File: src/rtl/fetch_pc.sv
// Program counter / next-PC stage: sequential, branch, jump and jr targets,
// stall hold, syscall HALT and a saturating retired-instruction counter.
// Optional misaligned-jr trap when FETCH_ALIGN_CHECK_EN is defined.
module fetch_pc #(
    parameter logic [31:0] RESET_PC = 32'h0000_0000,
    parameter int          IM_AW    = 10
) (
    input  logic             clk,
    input  logic             rst,
    input  logic             stall,
    input  logic [1:0]       npc_sel,
    input  logic             branch_taken,
    input  logic [15:0]      imm16,
    input  logic [25:0]      target26,
    input  logic [31:0]      jr_addr,
    input  logic [31:0]      instr_in,
    output logic [31:0]      pc,
    output logic [31:0]      pc_plus4,
    output logic [IM_AW-1:0] im_addr,
    output logic             halted,
    output logic [31:0]      instr_count,
    output logic             misalign
);

    localparam logic [31:0] SYSCALL_INSTR = 32'h0000_000C;
    localparam logic [31:0] COUNT_MAX     = 32'hFFFF_FFFF;

    typedef enum logic {
        ST_RUN  = 1'b0,
        ST_HALT = 1'b1
    } state_t;

    state_t      state_q, state_d;
    logic [31:0] pc_q, pc_d;
    logic [31:0] cnt_q, cnt_d;
    logic [31:0] pc_plus4_s;
    logic [31:0] br_off_s;
    logic [31:0] npc_s;
    logic [31:0] cnt_inc_s;
    logic        is_syscall_s;
    logic        jr_bad_s;

    // next-PC source selection
    always_comb begin
        pc_plus4_s = pc_q + 32'd4;
        br_off_s   = {{14{imm16[15]}}, imm16, 2'b00};
        case (npc_sel)
            2'b00: npc_s = pc_plus4_s;
            2'b01: begin
                if (branch_taken) begin
                    npc_s = pc_plus4_s + br_off_s;
                end else begin
                    npc_s = pc_plus4_s;
                end
            end
            2'b10: npc_s = {pc_plus4_s[31:28], target26, 2'b00};
            2'b11: npc_s = {jr_addr[31:2], 2'b00};
            default: npc_s = pc_plus4_s;
        endcase
    end

    assign cnt_inc_s    = (cnt_q == COUNT_MAX) ? COUNT_MAX : (cnt_q + 32'd1);
    assign is_syscall_s = (instr_in == SYSCALL_INSTR);

`ifdef FETCH_ALIGN_CHECK_EN
    logic misalign_q, misalign_d;

    assign jr_bad_s = (npc_sel == 2'b11) && (jr_addr[1:0] != 2'b00);

    // misalign flag sets only on the trap edge and then holds until reset
    always_comb begin
        misalign_d = misalign_q;
        if ((state_q == ST_RUN) && !stall && !is_syscall_s && jr_bad_s) begin
            misalign_d = 1'b1;
        end else begin
            misalign_d = misalign_q;
        end
    end

    // misalign flag register
    always_ff @(posedge clk) begin
        if (rst) begin
            misalign_q <= 1'b0;
        end else begin
            misalign_q <= misalign_d;
        end
    end

    assign misalign = misalign_q;
`else
    logic unused_jr_low_s;

    assign jr_bad_s        = 1'b0;
    assign unused_jr_low_s = ^jr_addr[1:0];
    assign misalign        = 1'b0;
`endif

    // RUN/HALT next-state, PC and counter update; syscall wins over the jr trap
    always_comb begin
        state_d = state_q;
        pc_d    = pc_q;
        cnt_d   = cnt_q;
        case (state_q)
            ST_RUN: begin
                if (stall) begin
                    state_d = ST_RUN;
                end else if (is_syscall_s) begin
                    state_d = ST_HALT;
                    cnt_d   = cnt_inc_s;
                end else if (jr_bad_s) begin
                    state_d = ST_HALT;
                end else begin
                    pc_d  = npc_s;
                    cnt_d = cnt_inc_s;
                end
            end
            ST_HALT: state_d = ST_HALT;
            default: state_d = ST_RUN;
        endcase
    end

    // architectural state registers
    always_ff @(posedge clk) begin
        if (rst) begin
            state_q <= ST_RUN;
            pc_q    <= RESET_PC;
            cnt_q   <= 32'd0;
        end else begin
            state_q <= state_d;
            pc_q    <= pc_d;
            cnt_q   <= cnt_d;
        end
    end

    assign pc          = pc_q;
    assign pc_plus4    = pc_plus4_s;
    assign im_addr     = pc_q[IM_AW+1:2];
    assign halted      = (state_q == ST_HALT);
    assign instr_count = cnt_q;

endmodule
File: config.mk
export PLATFORM = asap7
export DESIGN_NAME = fetch_pc
export DESIGN_NICKNAME = d
export VERILOG_FILES = /design/src/rtl/fetch_pc.sv
export SDC_FILE = /design/constraint.sdc
export NUM_CORES = 1
export LEC_CHECK = 0
export BUFFER_PORTS_ARGS = -buffer_cell BUFx2_ASAP7_75t_R
export CORE_ASPECT_RATIO = 1.5
export CORE_MARGIN = 1
export CORE_UTILIZATION = 55
export CORNER = BC
export DETAILED_ROUTE_END_ITERATION = 16
export PLACE_DENSITY = 0.83
export SLEW_MARGIN = 10
export SYNTH_ARGS = -nofsm -noshare
export SYNTH_HDL_FRONTEND = slang
export SYNTH_SLANG_ARGS = --single-unit
File: constraint.sdc
# times in ps, capacitances in fF
create_clock -name clk -period 760 [get_ports clk]
set_clock_uncertainty 5 [all_clocks]
set_input_delay 38 -clock clk [delete_from_list [all_inputs] [get_ports clk]]
set_output_delay 38 -clock clk [all_outputs]
set_load 1 [all_outputs]
==> out/qor.csv, run 1 <==
stage;metric;value;unit
routing;wl_m4;297;um
placed_design;port-buffer-count;212;
layout;layout-drive-gt1-share;41.6;%
sta;post-route-period-util;62.9;%
die;core_area;202;um2
power_and_ir_drop;powerDensity;3730;nW/um2
critical_path;crit_fanout;14;
clock_network;cts_tree;built;
synthesis;synthFlopType;DFFHQNx1;
global_routing;grt_pass1_wl;4.69;mm
routing;drtAntennaViolNets;0;
routing;wl_m3;1.62;mm
power_and_ir_drop;power.leakage;82.0;nW
synthesis;avgSynthCellArea;0.113;um2
critical_path;cp-end-kind;register;
run;maxCapViolations;0;
placed_design;dpl.hpwl;2.33;mm
global_routing;grt_max_degree;44;
synthesis;synth.area.top_cells;DFFHQNx1 16%, XNOR2x2 12%, AO21x1 7.6%;
die;die-area;269;um2
layout;multi_input_area;83.7;um2
sta;relSlewSlack;39.0;%
synthesis;yosysSeqAreaShare;16.2;%
critical_path;cp_slowest_cell;OR4x1;
clock_network;cts_root_buffer;BUFx4;
synthesis;syn_inst;1003;
layout;seq_area;18.4;um2
routing;first_pass_iters;4;
placed_design;placedCellCount;1266;
critical_path;start_kind;register;
routing;first_iter_violations;232;
synthesis;syn-cell-area;114;um2
sta;fmax;2090;MHz
layout;diodes;0;
status;outcome;completed;
clock_network;cts_hold_buf;0;
critical_path;arrival;519;ps
layout;utilization;64.1;%
routing;routedWlPerCell;2.37;um
clock_network;cts_buffer_depth;2;
critical_path;cp.required;801;ps
synthesis;synth_top_area_cell;DFFHQNx1;
sta;drv_slew;0;
die;die_w;13.7;um
sta;tightest_slew;195;ps
synthesis;synth-async-reset-ratio;0;%
critical_path;critPathTopFamily;simple AND/OR/NAND/NOR gates;
synthesis;synth_cell_type_count;47;
routing;routed-via-count;10200;
synthesis;synth_seq_cells;63;
global_routing;grt-ovfl-total;0;
global_routing;first_global_vias;9434;
clock_network;numClockSinks;63;
sta;rsz0062_at_grt;no;
placed_design;routabilityCongestion;0.608;
layout;final-instance-count-excl-fill;1282;
critical_path;criticalPathCategory;reg -> reg;
die;io_pins;220;
die;fp-row-count;64;
clock_network;cts_setup_buffers;0;
global_routing;track_usage;13.4;%
sta;setup_viol;0;
synthesis;ys_warn_count;1;
layout;final_nets;1263;
critical_path;cpPeakStageDelay;70;ps
layout;layout_commonest_cell;BUFx2;
sta;min_period;478;ps
routing;drt-vias-per-instance;7.94;
clock_network;cts_resized;0;
hold_path;min_path_type;in -> reg;
synthesis;synth_top_area_share;16.2;%
layout;areaGrowthSynthToFinish;13.7;%
layout;fill_cells;1200;
critical_path;cp_num_buf_inv;1;
power_and_ir_drop;totalPowerFinal;0.482;mW
sta;final-hold-violation-count;0;
routing;m2_length;929;um
power_and_ir_drop;peakVddDrop;0.00135;V
sta;whs;3.78;ps
clock_network;insertion_delay;48;ps
routing;drc;0;
sta;tns;0;ps
die;start_util;56.3;%
clock_network;path_clk_slew;18;ps
clock_network;htreeDepth;3;
routing;drt-total-wl;3.04;mm
layout;final_cell_mix;213 x BUFx2, 108 x INVx1, 99 x AO21x1;
die;die_y;19.6;um
critical_path;crit_path_cell_trace;OR4x1, OR3x2, OR3x1, OR3x1, XNOR2x2, INVx2, OR4x1, AND2x2, OR4x1, OR3x1, AND5x1, OR3x2;
clock_network;numCtsBuffers;9;
==> cells by family (layout without fill, tap and decap cells) <==
family	after synthesis	after routing	share of synthesized area (%)
and+or+nand+nor	347	347	29.0
AOI/OAI and AO/OA	301	301	31.2
buffers and inverters	195	342	10.0
xor gates and xnor gates	90	90	12.7
DFF	63	63	16.2
adders and majority gates	6	6	0.822
other	1	5	0.0385
==> area by class of cell <==
class / instances / area share (%)
timing repair buffer: 213 / 12.0
clock inverter: 2 / 0.113
sequential: 63 / 14.2
tie: 5 / 0.169
clock buffer: 14 / 1.81
tap: 128 / 2.89
inverter: 113 / 3.92
multi-input combinational: 744 / 64.8
==> power by group <==
part	switching (mW)	internal, mW
sequential	0.0126	0.132
combinational	0.0972	0.105
clock	0.0521	0.0837
==> worst paths after layout <==
path                                      start         endpoint  slack [ps]  depth (start not counted)
worst max-delay path                      pc[2]           pc[30]         282                         12
worst min-delay path                jr_addr[14]           pc[14]           4                          3
worst max register to register            pc[2]           pc[30]         282                         12
worst min register to register  instr_count[31]  instr_count[31]          34                          1
==> metal layers <==
layer | vias up | global-route usage [%] | part of all wire, %
M2 | 5406 | 25.3 | 31
M3 | 761 | 30.7 | 53
M6 | 0 | 0 | 0
M4 | 177 | 3.24 | 9.8
M5 | 0 | 5.26 | 6.2
M1 | 3839 | - | -
M7 | - | 0 | 0
==> per-stage QoR <==
| step | setup WS, ps | area (um2) |
|---|---|---|
| floorplan | 371 | 114 |
| global placement | 292 | 127 |
| detailed placement | 289 | 127 |
| CTS | 289 | 129 |
| global route | 276 | 129 |
| finish | 282 | 129 |
==> sequential cells by signal, indices dropped and copies added (netlist names) <==
| signal | count |
|---|---|
| instr_count | 32 |
| pc | 30 |
| halted | 1 |
==> worst min-delay path, cell delays in order <==
cell and delay (ps):
BUFx2 11, AOI221x1 13, AOI21x1 8
==> synthesized netlist by cell type, drive strengths merged, types with 7 or more instances <==
cell type and n:
AND3 57, AO22 8, XNOR2 84, AOI211 7
DFFHQN 63, OR5 14, OR2 25, INV 113
OAI21 23, OR3 52, OA21 28, AO21 99
NAND2 49, OA211 24, AND5 11, AO221 25
NOR2 25, OR4 34, AO32 10, AOI21 51
BUF 82, AND2 53, AND4 14, NOR3 7
No activity file was read; power rests on OpenSTA's default activity.
==> inputs of run 2 (changes only) <==
==> constraint.sdc (replaced) <==
# times in ps, capacitances in fF
create_clock -name clk -period 490 [get_ports clk]
set_clock_uncertainty 5 [all_clocks]
set_input_delay 24.5 -clock clk [delete_from_list [all_inputs] [get_ports clk]]
set_output_delay 24.5 -clock clk [all_outputs]
set_load 1 [all_outputs]
==> run 2 against run 1 <==
  * Sequential power increased by 53%
  * Clock-buffer cell count did not move
  * Utilization increased by 0.49 points
  * Critical path type unchanged
  * First-iteration DRC count rose by 22%
  * Flip-flop and latch count stayed put
  * Largest cell class unchanged
==> out/qor.csv, run 2 (synthesis results as in run 1) <==
stage;metric;value;unit;change
status;outcome;completed;;
sta;tns;0;ps;unchanged
die;fp-row-count;64;;unchanged
critical_path;cpPeakStageDelay;65;ps;-5 ps
global_routing;grt-ovfl-total;0;;unchanged
placed_design;port-buffer-count;212;;unchanged
die;io_pins;220;;unchanged
routing;drt-total-wl;3.03;mm;-0.46%
clock_network;htreeDepth;3;;unchanged
hold_path;hold_depth;4;;+1
power_and_ir_drop;totalPowerFinal;0.742;mW;+54%
global_routing;track_usage;13.3;%;-0.067 points
layout;fill_cells;1130;;-5.8%
placed_design;dpl.hpwl;2.34;mm;+0.21%
sta;min_period;431;ps;-47.2 ps
placed_design;routabilityCongestion;0.624;;+2.6%
routing;drt-vias-per-instance;7.87;;-0.96%
clock_network;cts_root_buffer;BUFx4;;
routing;drtAntennaViolNets;0;;unchanged
critical_path;arrival;472;ps;-47 ps
critical_path;start_kind;register;;
critical_path;crit_path_cell_trace;OR4x1, OR3x2, OR3x1, OR3x1, XNOR2x2, INVx2, OR4x1, AND2x2, OR4x1, OR3x1, AND5x1, OR3x2;;
power_and_ir_drop;powerDensity;5710;nW/um2;+53%
die;core_area;202;um2;unchanged
die;die_y;19.6;um;unchanged
layout;areaGrowthSynthToFinish;14.6;%;
global_routing;grt_max_degree;43;;-2.3%
power_and_ir_drop;power.leakage;83.0;nW;+1.1%
clock_network;cts_tree;built;;
clock_network;insertion_delay;48;ps;about the same
clock_network;numClockSinks;63;;unchanged
critical_path;cp_slowest_cell;DFFHQNx1;;
sta;setup_viol;0;;unchanged
sta;fmax;2320;MHz;+11%
clock_network;cts_resized;0;;unchanged
critical_path;cp.required;531;ps;-269 ps
critical_path;path_depth;12;;unchanged
sta;post-route-period-util;88.0;%;+25 points
routing;drc;0;;unchanged
global_routing;first_global_vias;9483;;+0.52%
clock_network;path_clk_slew;19;ps;about the same
clock_network;numCtsBuffers;9;;unchanged
sta;tightest_slew;173;ps;-21.9 ps
critical_path;cp_num_buf_inv;1;;unchanged
critical_path;critPathTopFamily;simple AND/OR/NAND/NOR gates;;
layout;layout-drive-gt1-share;42.2;%;+0.65 points
sta;final-hold-violation-count;0;;unchanged
die;die-area;269;um2;unchanged
power_and_ir_drop;peakVddDrop;0.00169;V;+25%
layout;final_cell_mix;217 x BUFx2, 108 x INVx1, 99 x AO21x1;;
routing;first_iter_violations;282;;+22%
critical_path;timing.rr.start;pc[2];;
sta;relSlewSlack;45.8;%;+6.9 points
routing;routed-via-count;10200;;+0.039%
layout;layout_commonest_cell;BUFx2;;
critical_path;reg2regPathDepth;12;;unchanged
die;start_util;56.3;%;unchanged
global_routing;grt_pass1_wl;4.66;mm;-0.49%
sta;rsz0062_at_grt;no;;
die;die_w;13.7;um;unchanged
routing;routedWlPerCell;2.34;um;-1.5%
hold_path;min_path_type;in -> reg;;
sta;drv_slew;0;;unchanged
critical_path;crit_fanout;12;;-2
routing;first_pass_iters;4;;unchanged
layout;final_nets;1276;;+1.0%
layout;diodes;0;;unchanged
clock_network;cts_buffer_depth;2;;unchanged
run;maxCapViolations;0;;unchanged
layout;largest_register_ffs;32;;unchanged
hold_path;worstHoldStart;jr_addr[14];;
critical_path;cp-end-kind;register;;
critical_path;setup.worst_path.start;pc[2];;
critical_path;criticalPathCategory;reg -> reg;;
run 2: cell types whose count changed in the layout (fill, tap and decap cells not counted):
cell / before / now
BUFx4f: 0 / 2
BUFx12: 2 / 1
BUFx3: 1 / 9
BUFx2: 213 / 217
run 2: worst register-to-register path, stage delays in order, from the launching register on:
cell	delay, ps
DFFHQNx1	65
OR4x1	43
OR3x2	40
OR3x1	52
OR3x1	37
XNOR2x2	31
INVx2	14
OR4x1	28
AND2x2	16
OR4x1	31
OR3x1	26
AND5x1	20
OR3x2	23
run 2: timing repair:
item,4_1_cts,5_1_grt
setup buffers,0,0
endpoints found under the hold margin,3,2
hold buffers,3,2
run 2: path summary, 6_finish.rpt:
check	slack (ps)	endpoint
max	59	pc[30]
min	3	pc[14]
max reg2reg	59	pc[30]
min reg2reg	34	instr_count[31]
run 2: cell type report:
type / instances / area [um2] / share of cell area, %
Inverter: 113 / 5.06 / 3.89
Multi-Input combinational cell: 744 / 83.7 / 64.3
Timing Repair Buffer: 226 / 16.6 / 12.8
Tie cell: 5 / 0.219 / 0.168
Clock inverter: 2 / 0.146 / 0.112
Clock buffer: 14 / 2.26 / 1.74
Sequential cell: 63 / 18.4 / 14.1
Tap cell: 128 / 3.73 / 2.87
run 2: metrics by stage:
step | instance area (um2) | setup WS [ps] | hold WS, ps | cells | util, %
floorplan | 114 | 101 | 27.4 | 1007 | -
global placement | 127 | 65.8 | 33.8 | 1274 | 63.2
detailed placement | 127 | 63.2 | 34.0 | 1274 | 63.2
CTS | 130 | 62.7 | 0.129 | 1293 | 64.5
global route | 130 | 47.7 | 1.93 | 1295 | 64.6
finish | 130 | 59.0 | 2.97 | 1295 | 64.6
run 2: report_power, final:
group | internal (mW) | leakage [nW] | switching (mW) | total [mW]
logic | 0.164 | 70.6 | 0.153 | 0.316
registers | 0.204 | 10.3 | 0.0174 | 0.221
clock network | 0.123 | 2.10 | 0.0813 | 0.205
run 2: per-layer routing:
layer  wire length (um)  vias up  global-route usage [%]
M1                    -     3864                       -
M2                  913     5403                    25.6
M3                 1580      717                    29.7
M4                  308      203                    2.89
M5                  222        0                    6.19
M6                    0        0                       0
M7                    0        -                       0
